## src/rtl/mul_accumulate_stage.sv

```systemverilog
// mul_accumulate_stage: CryptoNight post-multiply stage; swapped-half add into a, XOR with scratchpad, handshake next a downstream
module mul_accumulate_stage #(
  parameter int ADDR_W = 17,
  parameter int ITERATIONS = 524288,
  parameter int CNT_W = 20
) (
  input  logic              clk,
  input  logic              reset,
  input  logic              init_valid,
  input  logic [127:0]      init_a,
  input  logic              prod_valid,
  input  logic [127:0]      product,
  input  logic [127:0]      spad_data,
  output logic              wr_valid,
  output logic [127:0]      wr_data,
  output logic              out_valid,
  input  logic              out_ready,
  output logic [127:0]      a_out,
  output logic [ADDR_W-1:0] addr_out,
  output logic [CNT_W-1:0]  iter_count,
  output logic              busy,
  output logic              done,
  output logic              overflow
);
  typedef enum logic [1:0] {IDLE, RUN, HOLD, DONE} state_t;
  state_t state;
  logic [127:0] a, sum;
  logic [CNT_W:0] cnt_nx;
  logic hs, accept, last;
  always_comb begin
    sum = {a[127:64] + product[63:0], a[63:0] + product[127:64]};
    cnt_nx = {1'b0, iter_count} + (CNT_W+1)'(1);
    last = cnt_nx == (CNT_W+1)'(ITERATIONS);
    hs = out_valid & out_ready;
    // a product arriving on the cycle HOLD is released is taken back-to-back
    accept = prod_valid & (state == RUN | (state == HOLD & hs));
  end
  assign a_out = a;
  assign addr_out = a[ADDR_W+3:4];
  assign busy = state == RUN || state == HOLD;
  always_ff @(posedge clk) begin
    if (reset) begin
      state <= IDLE;
      a <= '0;
      wr_valid <= 1'b0;
      wr_data <= '0;
      out_valid <= 1'b0;
      iter_count <= '0;
      done <= 1'b0;
      overflow <= 1'b0;
    end else if (init_valid) begin
      state <= RUN;
      a <= init_a;
      wr_valid <= 1'b0;
      out_valid <= 1'b0;
      iter_count <= '0;
      done <= 1'b0;
      overflow <= 1'b0;
    end else begin
      wr_valid <= accept;
      if (accept) begin
        wr_data <= sum;
        a <= sum ^ spad_data;
        out_valid <= 1'b1;
        iter_count <= cnt_nx[CNT_W-1:0];
        state <= last ? DONE : HOLD;
        if (last) done <= 1'b1;
      end else begin
        if (hs) out_valid <= 1'b0;
        if (hs && state == HOLD) state <= RUN;
        if (prod_valid && state == HOLD) overflow <= 1'b1;
      end
    end
  end
endmodule

```

## config.mk

```make
export PLATFORM = asap7
export DESIGN_NAME = mul_accumulate_stage
export DESIGN_NICKNAME = d
export VERILOG_FILES = /design/src/rtl/mul_accumulate_stage.sv
export SDC_FILE = /design/constraint.sdc
export NUM_CORES = 1
export LEC_CHECK = 0
export BUFFER_PORTS_ARGS = -buffer_cell BUFx4_ASAP7_75t_R
export CORE_UTILIZATION = 35
export CORNER = BC
export CTS_CLUSTER_SIZE = 28
export DETAILED_ROUTE_END_ITERATION = 16
export HOLD_SLACK_MARGIN = 2.0
export PLACE_DENSITY = 0.54
export SYNTH_ARGS = -nofsm -noshare
export SYNTH_HDL_FRONTEND = slang
export SYNTH_SLANG_ARGS = --single-unit
```

## constraint.sdc

```tcl
# times in ps, capacitances in fF
create_clock -name clk -period 920 [get_ports clk]
set_input_delay 46 -clock clk [delete_from_list [all_inputs] [get_ports clk]]
set_output_delay 46 -clock clk [all_outputs]
set_load 5 [all_outputs]
```

==> impl_summary.txt, run 1 <==
----------------------------------------------------
[Outcome]
  Status ... complete, no violations

[Synth]
  Netlist Area Pre-Place ... 366 µm²
  Primary flip-flop cell chosen by synthesis mapping ... DFFHQNx1
  Synth Area per Inst ... 0.118 µm²
  Number of different library cells in the post-synthesis netlist ... 47
  Cell types occupying the most area after synthesis ... DFFHQNx1 22%, AO21x1 9.9%, XNOR2x2 9.5%, AND2x2 8.3%, XOR2x2 7.2%
  Synth Register Bits ... 282
  Most area-hungry cell type in the Yosys netlist ... DFFHQNx1
  Most numerous cell in the Yosys netlist ... AO21x1
  Area share of the largest cell type after synthesis ... 22.5%
  Fraction of synthesis flops using an asynchronous set or reset pin ... 0%
  Count of synthesis-stage warnings from yosys ... 1
  Count of mapped cells out of synthesis ... 3102
  Portion of the post-synthesis area used by sequential elements ... 22.5%
  Syn Nets ... 3493
  Most frequent cells after synthesis ... 414 x AO21x1, 346 x AND2x2, 300 x INVx1

[Floorplan]
  Ports placed on the boundary ... 687
  Die outline width ... 34.3 µm
  Number of core rows ... 119
  Vert. Die Dim ... 34.3 µm
  Full die area ... 0.00118 mm²
  Starting Density ... 35.3%
  CORE AREA ... 0.00104 mm²

[Global route]
  Largest net degree at the start of global routing ... 128
  Global-route wire length before repair ... 19000 µm
  GRT Residual Overflow ... 0
  Overall routing resource usage ... 13.2%
  Vias in the first global route ... 29175

[Drt]
  Overall routed net length ... 13600 µm
  Vias per Instance ... 7.88
  Number of detailed-routing iterations run before antenna repair ... 4
  DR WL M4 ... 1480 µm
  Via count ... 32593
  Residual DRC ... 0
  Average wire per cell in the routed design ... 3.29 µm
  First DRT Iteration DRCs ... 574
  M3 wirelength from detailed routing ... 6320 µm
  Routed Antenna Nets ... 0
  M2 WL ... 5110 µm

[Clock tree]
  Clk buf depth ... 3
  Total clock buffers created by CTS ... 19
  CTS sink count ... 282
  Cell at the root of the clock tree ... BUFx8
  Skew-Pair Late Insertion Delay ... 74 ps
  Clock-pin slew of the registers on the worst-case setup and hold paths ... 15 ps
  Setup Buffers After CTS ... 0
  TritonCTS clock tree ... done
  H-tree depth reported by CTS ... 1
  Total of cells resized after clock tree synthesis ... 0

[Pwr]
  Register share of total power ... 29.4%
  Internal power ... 1.16 mW
  Combinational share of power ... 46.2%
  IR Drop Worst-Case VDD ... 2.26 mV
  Sw Ratio ... 33.9%
  PD cells ... 3870 mW/mm²
  Portion of total power attributed to the clock network ... 24.3%
  Psw ... 0.598 mW
  Leakage power ... 337 nW

[Critical path]
  Worst-path cell with the longest stage delay ... NAND2x2
  Data required time at the worst endpoint ... 976 ps
  Endpoint kind of the worst setup timing path ... flop
  Largest incremental delay on the critical path ... 72 ps
  Worst path cell trace ... INVx1, AND4x1, OA21x2, NAND2x2, BUFx3, OA211x2, NOR2x1
  Maximum fanout encountered on the critical timing path ... 74
  Signal arrival time at the worst endpoint ... 467 ps
  Reg2Reg Capture Point ... a_out[68]
  Depth of the most critical reg-to-reg path ... 7
  R2R Setup Slk ... 509 ps
  Critical path start-end classification ... flop to flop
  Kind of start point of the critical path ... flop
  Start of the worst register-to-register path ... state[1]

[STA]
  Worst slew margin relative to its limit ... 18.9%
  Final setup violating endpoints ... 0
  Min setup slack post-route ... 509 ps
  Post-route clock period utilization ... 44.6%
  Clock Skew ... 8.96 ps
  Time the worst path needs with I/O delays and setup ... 411 ps
  Setup repair after global routing missed its margin ... no
  Number of max-slew violations in the final report ... 0
  Sum of negative setup slack ... 0 ps
  Worst Tran Pin Value ... 259 ps
  Highest Clock Rate ... 2430 MHz
  Number of hold violations in the final report ... 0

[Cells and area]
  Share of cells above drive strength 1 ... 54.4%
  Nets@finish ... 4216
  Storage element area ... 82.2 µm²
  Area occupied by multi-input gates ... 258 µm²
  Final antenna diode count ... 0
  Area growth from synthesis to final layout ... 24.4%
  Filler cells ... 5632

[Placed design]
  Count of port buffers added during placement ... 686
  Pre-CTS setup slack ... 524 ps
  DP Wirelength ... 10700 µm
  Last weighted congestion value of the routability-driven placer ... 0.618

[Hold path]
  Hold Path Origin ... init_a[68]
  Worst-case hold path end point ... a_out[68]
  Type of the worst min-delay path ... input port to flop
  Number of cells traversed by the worst hold path ... 4

[Run]
  Count of maximum capacitance violations ... 0

----------------------------------------------------
==> cells by family (layout without fill, tap and decap cells) <==
logic type	Yosys count	count (layout)	synth area share, %
buf+inv	481	1217	7.06
fa+ha+maj	69	69	2.51
simple gates	942	942	22.9
xor+xnor	388	388	17.0
compound gates	940	940	28.1
flops	282	282	22.5
==> worst max-delay path, delay by kind of cell, from the launching register on <==
family          cells  cell delay [ps]
compound gates      2              102
buf+inv             2               72
flops               1               45
simple gates        3              111
==> power groups by stage <==
stage	registers, mW	logic, mW	clock network, mW
floorplan	0.530	0.597	0
global placement	0.534	0.796	0
detailed placement	0.534	0.795	0
CTS	0.519	0.812	0.432
global route	0.520	0.841	0.445
finish	0.519	0.815	0.428
==> layout make-up <==
cell class	count	share of cell area [%]
tap	298	1.91
multi-input combinational	2339	56.7
inverter	335	3.34
sequential	282	18.1
clock inverter	9	0.192
clock buffer	25	1.56
timing repair buffer	848	18.3
==> layout by cell type (no fill, tap or decap), drive strengths merged, types with 3 or more instances in the layout <==
| cell | count |
|---|---|
| OA31 | 11 |
| NOR2 | 48 |
| AO222 | 3 |
| BUF | 873 |
| AND3 | 105 |
| AO22 | 29 |
| AO221 | 50 |
| XOR2 | 166 |
| OA21 | 69 |
| OR3 | 165 |
| INV | 344 |
| NAND3 | 6 |
| AOI21 | 104 |
| AO21 | 418 |
| AOI211 | 6 |
| AO31 | 6 |
| NAND2 | 136 |
| AO32 | 36 |
| MAJ | 67 |
| OA211 | 165 |
| AO211 | 7 |
| AND4 | 21 |
| OR4 | 12 |
| AOI221 | 6 |
| OAI21 | 17 |
| OA222 | 5 |
| OR2 | 96 |
| DFFHQN | 282 |
| OR5 | 3 |
| XNOR2 | 222 |
| AND2 | 347 |
==> stage by stage <==
stage / cell area [µm²] / power [mW] / hold WS (ps) / utilization [%] / std cells
after floorplan: 366 / 1.13 / 41.8 / - / 3102
after global placement: 436 / 1.33 / 42.9 / 42.0 / 3952
after detailed placement: 436 / 1.33 / 43.0 / 42.0 / 3952
after CTS: 454 / 1.76 / 2.01 / 43.8 / 4128
after global routing: 456 / 1.81 / 2.05 / 43.9 / 4136
final: 456 / 1.76 / 6.92 / 43.9 / 4136
==> per-layer routing <==
layer	global-route usage [%]	up-vias	share of wire, %
M7	0	-	0
M6	0	0	0.029
M5	3.80	4	5.0
M4	5.59	432	11
M3	26.5	1973	46
M2	28.6	18115	38
M1	-	12069	-
==> flip-flops by register name, indices dropped and copies added, names as in the netlist <==
name	count
overflow	1
a_out	128
wr_valid	1
wr_data	128
state	2
iter_count	20
out_valid	1
done	1
==> worst max-delay path by stage <==
| stage | to | slack (ps) | start | cells past startpoint |
|---|---|---|---|---|
| after floorplan | a_out[124] | 565 | a_out[64] | 14 |
| after global placement | a_out[29] | 528 | out_ready | 8 |
| after detailed placement | a_out[29] | 524 | out_ready | 8 |
| after CTS | a_out[29] | 522 | state[1] | 8 |
| after global routing | a_out[69] | 496 | state[1] | 7 |
| final | a_out[68] | 509 | state[1] | 7 |
==> repair_timing <==
action	in CTS	in global routing
hold buffers	142	4
endpoints found under the setup margin	0	0
hold endpoints to repair	88	4
Power figures use the tool's default switching activity.
==> inputs of run 2 (changes only) <==
--- a/config.mk
+++ b/config.mk
@@ -5,13 +5,14 @@
 export SDC_FILE = /design/constraint.sdc
 export NUM_CORES = 1
 export LEC_CHECK = 0
+export ABC_AREA = 1
 export BUFFER_PORTS_ARGS = -buffer_cell BUFx4_ASAP7_75t_R
 export CORE_UTILIZATION = 35
 export CORNER = BC
 export CTS_CLUSTER_SIZE = 28
 export DETAILED_ROUTE_END_ITERATION = 16
 export HOLD_SLACK_MARGIN = 2.0
-export PLACE_DENSITY = 0.54
+export PLACE_DENSITY = 0.53
 export SYNTH_ARGS = -nofsm -noshare
 export SYNTH_HDL_FRONTEND = slang
 export SYNTH_SLANG_ARGS = --single-unit
==> constraint.sdc (replaced) <==
# times in ps, capacitances in fF
create_clock -name clk -period 420 [get_ports clk]
set_input_delay 21 -clock clk [delete_from_list [all_inputs] [get_ports clk]]
set_output_delay 21 -clock clk [all_outputs]
set_load 5 [all_outputs]
==> impl_summary.txt, run 2 <==
----------------------------------------------------
[Outcome]
  Status ... complete, no violations

[Cells and area]
  Most common library cell in the layout ignoring fill and taps ... BUFx2
  Filler cells ... 8194 (+45%)
  Nets@finish ... 6565 (+56%)
  Area growth from synthesis to final layout ... 28.7%
  Post-route non-filler standard cell count ... 6541 (+58%)
  Final antenna diode count ... 0 (unchanged)
  Most frequent cells in the layout ... 943 x BUFx2, 751 x INVx1, 686 x BUFx4
  Share of cells above drive strength 1 ... 39.3% (-15 points)

[STA]
  Number of max-slew violations in the final report ... 0 (unchanged)
  Number of hold violations in the final report ... 0 (unchanged)
  Setup repair after global routing missed its margin ... no
  Worst Tran Pin Value ... 263 ps (+3.42 ps)
  Post-route clock period utilization ... 81.0% (+36 points)
  Worst slew margin relative to its limit ... 17.9% (-1.1 points)
  Time the worst path needs with I/O delays and setup ... 340 ps (-70.4 ps)
  Worst hold slack across all endpoints ... 9.01 ps (+2.09 ps)
  Clock Skew ... 9.65 ps (+0.691 ps)
  Final setup violating endpoints ... 0 (unchanged)
  Highest Clock Rate ... 2940 MHz (+21%)
  Sum of negative setup slack ... 0 ps (unchanged)
  Min setup slack post-route ... 79.7 ps (-430 ps)

[Placed design]
  Pre-CTS setup slack ... 112 ps (-412 ps)
  Count of port buffers added during placement ... 686 (unchanged)
  Last weighted congestion value of the routability-driven placer ... 0.648 (+4.9%)
  Number of placed instances with taps included ... 5562 (+41%)
  DP Wirelength ... 16000 µm (+49%)

[Clock tree]
  CTS sink count ... 282 (unchanged)
  Clk buf depth ... 3 (unchanged)
  Skew-Pair Late Insertion Delay ... 77 ps (+3 ps)
  Total clock buffers created by CTS ... 20 (+1)
  Setup Buffers After CTS ... 0 (unchanged)
  Cell at the root of the clock tree ... BUFx8
  H-tree depth reported by CTS ... 1 (unchanged)
  Clock-pin slew of the registers on the worst-case setup and hold paths ... 16 ps (about the same)
  TritonCTS clock tree ... done

[Synth]
  Count of mapped cells out of synthesis ... 4669 (+51%)
  Primary flip-flop cell chosen by synthesis mapping ... DFFHQNx1
  Fraction of synthesis flops using an asynchronous set or reset pin ... 0% (unchanged)
  Syn Nets ... 5060 (+45%)
  Number of different library cells in the post-synthesis netlist ... 38 (-19%)
  Synth Area per Inst ... 0.109 µm² (-7.3%)
  Most numerous cell in the Yosys netlist ... INVx1
  Portion of the post-synthesis area used by sequential elements ... 16.1% (-6.4 points)
  Most area-hungry cell type in the Yosys netlist ... DFFHQNx1
  Count of synthesis-stage warnings from yosys ... 1 (unchanged)
  Area share of the largest cell type after synthesis ... 16.1% (-6.4 points)
  Most frequent cells after synthesis ... 753 x INVx1, 649 x NAND2x1, 627 x OAI21x1
  Synth Register Bits ... 282 (unchanged)
  Netlist Area Pre-Place ... 511 µm² (+40%)
  Cell types occupying the most area after synthesis ... DFFHQNx1 16%, OAI21x1 14%, AOI21x1 12%, NAND2x1 11%, NOR2x1 8.9%

[Floorplan]
  Full die area ... 0.00162 mm² (+37%)
  CORE AREA ... 0.00145 mm² (+40%)
  Die outline width ... 40.2 µm (+17%)
  Ports placed on the boundary ... 687 (unchanged)
  Number of core rows ... 141 (+18%)
  Vert. Die Dim ... 40.2 µm (+17%)
  Starting Density ... 35.2% (-0.090 points)

[Drt]
  M3 wirelength from detailed routing ... 8840 µm (+40%)
  Routed Antenna Nets ... 0 (unchanged)
  Via count ... 46488 (+43%)
  Overall routed net length ... 18800 µm (+38%)
  Number of detailed-routing iterations run before antenna repair ... 4 (unchanged)
  Residual DRC ... 0 (unchanged)
  DR WL M4 ... 2050 µm (+39%)
  Average wire per cell in the routed design ... 2.87 µm (-13%)
  M2 WL ... 7180 µm (+41%)
  First DRT Iteration DRCs ... 417 (-27%)
  Vias per Instance ... 7.11 (-9.8%)

[Global route]
  Vias in the first global route ... 42250 (+45%)
  GRT Residual Overflow ... 0 (unchanged)
  Most Used Layer, Global Route ... M2
  M2 Track Usage GR ... 31.0% (+2.5 points)
  Global-route wire length before repair ... 26600 µm (+40%)
  Overall routing resource usage ... 13.6% (+0.40 points)
  Largest net degree at the start of global routing ... 79 (-38%)
  M3 track demand over resource in global routing ... 27.5% (+1.0 points)
  GR Layer Usage M4 ... 4.64% (-0.95 points)

[Critical path]
  Endpoint kind of the worst setup timing path ... flop
  Signal arrival time at the worst endpoint ... 411 ps (-56 ps)
  Data required time at the worst endpoint ... 491 ps (-486 ps)
  Critical path start-end classification ... flop to flop
  Maximum fanout encountered on the critical timing path ... 55 (-26%)
  Kind of start point of the critical path ... flop

[Pwr]
  PD cells ... 6840 mW/mm² (+77%)
  Tot Pwr ... 4.50 mW (+160%)
  Leakage power ... 429 nW (+27%)
  IR Drop Worst-Case VDD ... 5.83 mV (+160%)

[Hold path]
  Type of the worst min-delay path ... input port to flop

[Run]
  Count of maximum capacitance violations ... 0 (unchanged)

----------------------------------------------------
==> run 2: path summary, 6_finish.rpt <==
path,startpoint,to,slack (ps),cells after the start
max,state[0],a_out[75],80,9
min reg2reg,wr_data[65],wr_data[65],38,1
min,init_a[83],a_out[83],9,5
max reg2reg,state[0],a_out[75],80,9
==> run 2: power breakdown <==
| part | internal [mW] | switching [mW] |
|---|---|---|
| combinational | 0.978 | 1.36 |
| clock | 0.525 | 0.463 |
| sequential | 1.09 | 0.0785 |
==> run 2: logic make-up (layout without fill, tap and decap cells) <==
| kind of cell | Yosys count | in the layout | share of synthesized area, % |
|---|---|---|---|
| flops | 282 | 282 | 16.1 |
| simple gates | 1557 | 1557 | 29.7 |
| compound gates | 1531 | 1531 | 34.5 |
| xor+xnor | 299 | 299 | 9.43 |
| fa+ha+maj | 2 | 2 | 0.0799 |
| buf+inv | 998 | 2517 | 10.2 |
==> run 2: final cells by class <==
type	count	area [µm²]	area share, %
multi-input cells	3389	377	57.3
repair buffers	1658	142	21.6
flip-flops and latches	282	82.2	12.5
inverters	823	37.3	5.67
well taps	353	10.3	1.57
clock buffers	25	7.44	1.13
clock inverters	11	1.75	0.266
==> run 2: layer usage <==
metal  vias up  part of all wire, %
M1       17818                    -
M2       25624                   38
M3        2640                   47
M4         406                   11
M5           0                  3.7
M6           0                    0
M7           -                    0
==> run 2: worst max-delay path: stages (launching register included) <==
cell      delay (ps)
DFFHQNx1          46
INVx1             13
OR4x1             33
AOI21x1           28
NOR2x2            27
BUFx6f            28
AO22x1            49
BUFx2             15
AO32x1            21
BUFx2             14
==> run 2: stage by stage <==
step	instance area, µm²	util, %
after floorplan	511	-
after global placement	580	39.9
after detailed placement	580	39.9
after CTS	658	45.3
after global routing	658	45.3
final	658	45.3
==> run 2: timing repair <==
item | CTS | global route
hold buffers | 943 | 0
resized for setup | 0 | 0
hold endpoints to repair | 208 | 0
==> inputs of run 3 (changes only) <==
--- a/config.mk
+++ b/config.mk
@@ -12,7 +12,7 @@
 export CTS_CLUSTER_SIZE = 28
 export DETAILED_ROUTE_END_ITERATION = 16
 export HOLD_SLACK_MARGIN = 2.0
-export PLACE_DENSITY = 0.53
+export PLACE_DENSITY = 0.55
 export SYNTH_ARGS = -nofsm -noshare
 export SYNTH_HDL_FRONTEND = slang
 export SYNTH_SLANG_ARGS = --single-unit
==> constraint.sdc (replaced) <==
# times in ps, capacitances in fF
create_clock -name clk -period 277 [get_ports clk]
set_input_delay 13.85 -clock clk [delete_from_list [all_inputs] [get_ports clk]]
set_output_delay 13.85 -clock clk [all_outputs]
set_load 5 [all_outputs]
==> impl_summary.txt, run 3 (same netlist as run 2, synthesis figures left out) <==
----------------------------------------------------
[STA]
  Worst slew margin relative to its limit ... 61.8% (+44 points)
  Worst Tran Pin Value ... 122 ps (-141 ps)
  Sum of negative setup slack ... 0 ps (unchanged)
  Time the worst path needs with I/O delays and setup ... 273 ps (-67.0 ps)
  Number of hold violations in the final report ... 0 (unchanged)
  Highest Clock Rate ... 3660 MHz (+25%)
  Number of max-slew violations in the final report ... 0 (unchanged)
  Setup repair after global routing missed its margin ... yes
  Final setup violating endpoints ... 0 (unchanged)
  Post-route clock period utilization ... 98.7% (+18 points)
  Clock Skew ... 8.22 ps (-1.44 ps)

[Clock tree]
  H-tree depth reported by CTS ... 1 (unchanged)
  TritonCTS clock tree ... done
  Clk buf depth ... 3 (unchanged)
  Total clock buffers created by CTS ... 20 (unchanged)
  Skew-Pair Late Insertion Delay ... 76 ps (about the same)
  Cell at the root of the clock tree ... BUFx8
  Clock-pin slew of the registers on the worst-case setup and hold paths ... 15 ps (about the same)
  CTS sink count ... 282 (unchanged)

[Global route]
  Overall routing resource usage ... 13.5% (-0.079 points)
  Largest net degree at the start of global routing ... 76 (-3.8%)
  Global-route wire length before repair ... 26700 µm (+0.44%)
  GRT Residual Overflow ... 0 (unchanged)
  Vias in the first global route ... 44356 (+5.0%)

[Pwr]
  Leakage power ... 472 nW (+10%)
  PD cells ... 10000 mW/mm² (+47%)
  IR Drop Worst-Case VDD ... 9.75 mV (+67%)
  Tot Pwr ... 7.07 mW (+57%)

[Cells and area]
  Final antenna diode count ... 0 (unchanged)
  Share of cells above drive strength 1 ... 45.0% (+5.7 points)
  Filler cells ... 7791 (-4.9%)
  Post-route non-filler standard cell count ... 7064 (+8.0%)
  Summed area of non-filler cells in the final layout ... 704 µm² (+7.1%)
  Area growth from synthesis to final layout ... 37.8%
  Utilization after layout ... 48.5% (+3.2 points)
  Most common library cell in the layout ignoring fill and taps ... BUFx2
  Nets@finish ... 7088 (+8.0%)
  Most frequent cells in the layout ... 1206 x BUFx2, 746 x INVx1, 686 x BUFx4

[Drt]
  Via count ... 48341 (+4.0%)
  Vias per Instance ... 6.84 (-3.7%)
  First DRT Iteration DRCs ... 441 (+5.8%)
  DR WL M4 ... 1710 µm (-17%)
  Routed Antenna Nets ... 0 (unchanged)
  Number of detailed-routing iterations run before antenna repair ... 4 (unchanged)
  Overall routed net length ... 18900 µm (+0.56%)
  M3 wirelength from detailed routing ... 9600 µm (+8.6%)
  Average wire per cell in the routed design ... 2.67 µm (-6.9%)
  Residual DRC ... 0 (unchanged)
  M2 WL ... 6660 µm (-7.3%)

[Run]
  Count of maximum capacitance violations ... 0 (unchanged)

[Placed design]
  Area post-placement ... 599 µm² (+3.4%)
  Number of placed instances with taps included ... 5775 (+3.8%)
  Count of port buffers added during placement ... 686 (unchanged)
  Last weighted congestion value of the routability-driven placer ... 0.659 (+1.7%)
  DP Wirelength ... 15800 µm (-1.4%)

[Hold path]
  Hold Path Origin ... reset
  Type of the worst min-delay path ... input port to flop
  Worst-case hold path end point ... wr_data[86]
  Number of cells traversed by the worst hold path ... 5 (unchanged)

[Critical path]
  Reg2Reg Capture Point ... a_out[51]
  WP buf/inv ... 3 (-1)
  Worst path cell trace ... XOR2x2, NOR2x1, NAND2x2, NOR2x1, INVx2, NOR2x1, NAND2x1, INVx1, OAI21x1, NAND3x1, NAND2x1, OAI21x1, BUFx2, OAI21x1
  Signal arrival time at the worst endpoint ... 338 ps (-73 ps)
  Timing startpoint of the critical path ... a_out[21]
  Depth of the most critical reg-to-reg path ... 14 (+5)
  Family of cells with the greatest summed delay on the critical path ... simple AND/OR/NAND/NOR gates
  Data required time at the worst endpoint ... 342 ps (-149 ps)
  Maximum fanout encountered on the critical timing path ... 4 (-93%)
  Critical path start-end classification ... flop to flop
  Worst-path cell with the longest stage delay ... DFFHQNx2
  Kind of start point of the critical path ... flop
  Largest incremental delay on the critical path ... 50 ps (+2 ps)
  Endpoint kind of the worst setup timing path ... flop
  Start of the worst register-to-register path ... a_out[21]
  R2R Setup Slk ... 4 ps (-76 ps)

[Floorplan]
  Full die area ... 0.00162 mm² (unchanged)
  CORE AREA ... 0.00145 mm² (unchanged)
  Vert. Die Dim ... 40.2 µm (unchanged)
  Die outline width ... 40.2 µm (unchanged)
  Ports placed on the boundary ... 687 (unchanged)
  Starting Density ... 35.2% (unchanged)
  Number of core rows ... 141 (unchanged)

[Outcome]
  Status ... complete, no violations

----------------------------------------------------
-- run 3: changes by cell type in the layout (fill, tap and decap cells not counted), moves of 22 or more --
| cell | delta |
|---|---|
| DFFHQNx1 | -22 |
| DFFHQNx2 | +22 |
| NAND2x1 | -30 |
| BUFx2 | +263 |
| NAND2x2 | +30 |
| BUFx3 | +243 |
-- run 3: through the flow --
stage	setup slack (ps)	hold slack, ps
after global routing	-2.71	1.94
after CTS	0.0734	-14.5
after global placement	-1.64	35.4
final	3.68	6.08
after floorplan	-0.667	15.1
after detailed placement	-3.70	35.8
-- run 3: routing by layer --
metal | share of wire, % | vias up | track usage [%]
M7 | 0 | - | 0
M6 | 0 | 0 | 0
M4 | 9.0 | 552 | 3.08
M3 | 51 | 2606 | 29.5
M5 | 4.8 | 0 | 3.74
M1 | - | 18860 | -
M2 | 35 | 26323 | 29.0
-- run 3: timing repair --
item | CTS | global route
hold endpoints to repair | 251 | 33
resized for setup | 0 | 66
setup endpoints to repair | 7 | 107
pin swaps | 7 | 83
setup buffers | 4 | 42
cloned | 0 | 2
hold buffers | 1164 | 41
-- run 3: area by class of cell --
cell class	instances	area (µm²)	area share [%]
clock buffer	24	6.84	0.971
clock inverter	12	2.30	0.327
inverter	823	37.4	5.31
multi-input combinational	3389	379	53.8
sequential	282	82.6	11.7
tap	353	10.3	1.46
timing repair buffer	2181	186	26.4
-- run 3: worst max-delay path by stage --
stage / depth (start not counted) / to
2_1_floorplan: 14 / a_out[92]
3_3_place_gp: 14 / a_out[92]
3_5_place_dp: 14 / a_out[92]
4_1_cts: 14 / a_out[96]
5_1_grt: 15 / a_out[124]
6_report: 14 / a_out[51]
-- run 3: worst register-to-register path: cells and delay by family, from the launching register on --
| kind | cells | stage delay, ps |
|---|---|---|
| xor+xnor | 1 | 33 |
| compound gates | 3 | 27 |
| simple gates | 7 | 114 |
| buf+inv | 3 | 39 |
| flops | 1 | 50 |
-- run 3: power by group --
group          internal (mW)  leakage (nW)  switching [mW]  total, mW
Combinational           1.69           418            2.17       3.86
Clock                  0.741          8.04           0.729       1.47
Sequential              1.66          46.8          0.0809       1.74
Total                   4.09           472            2.98       7.07
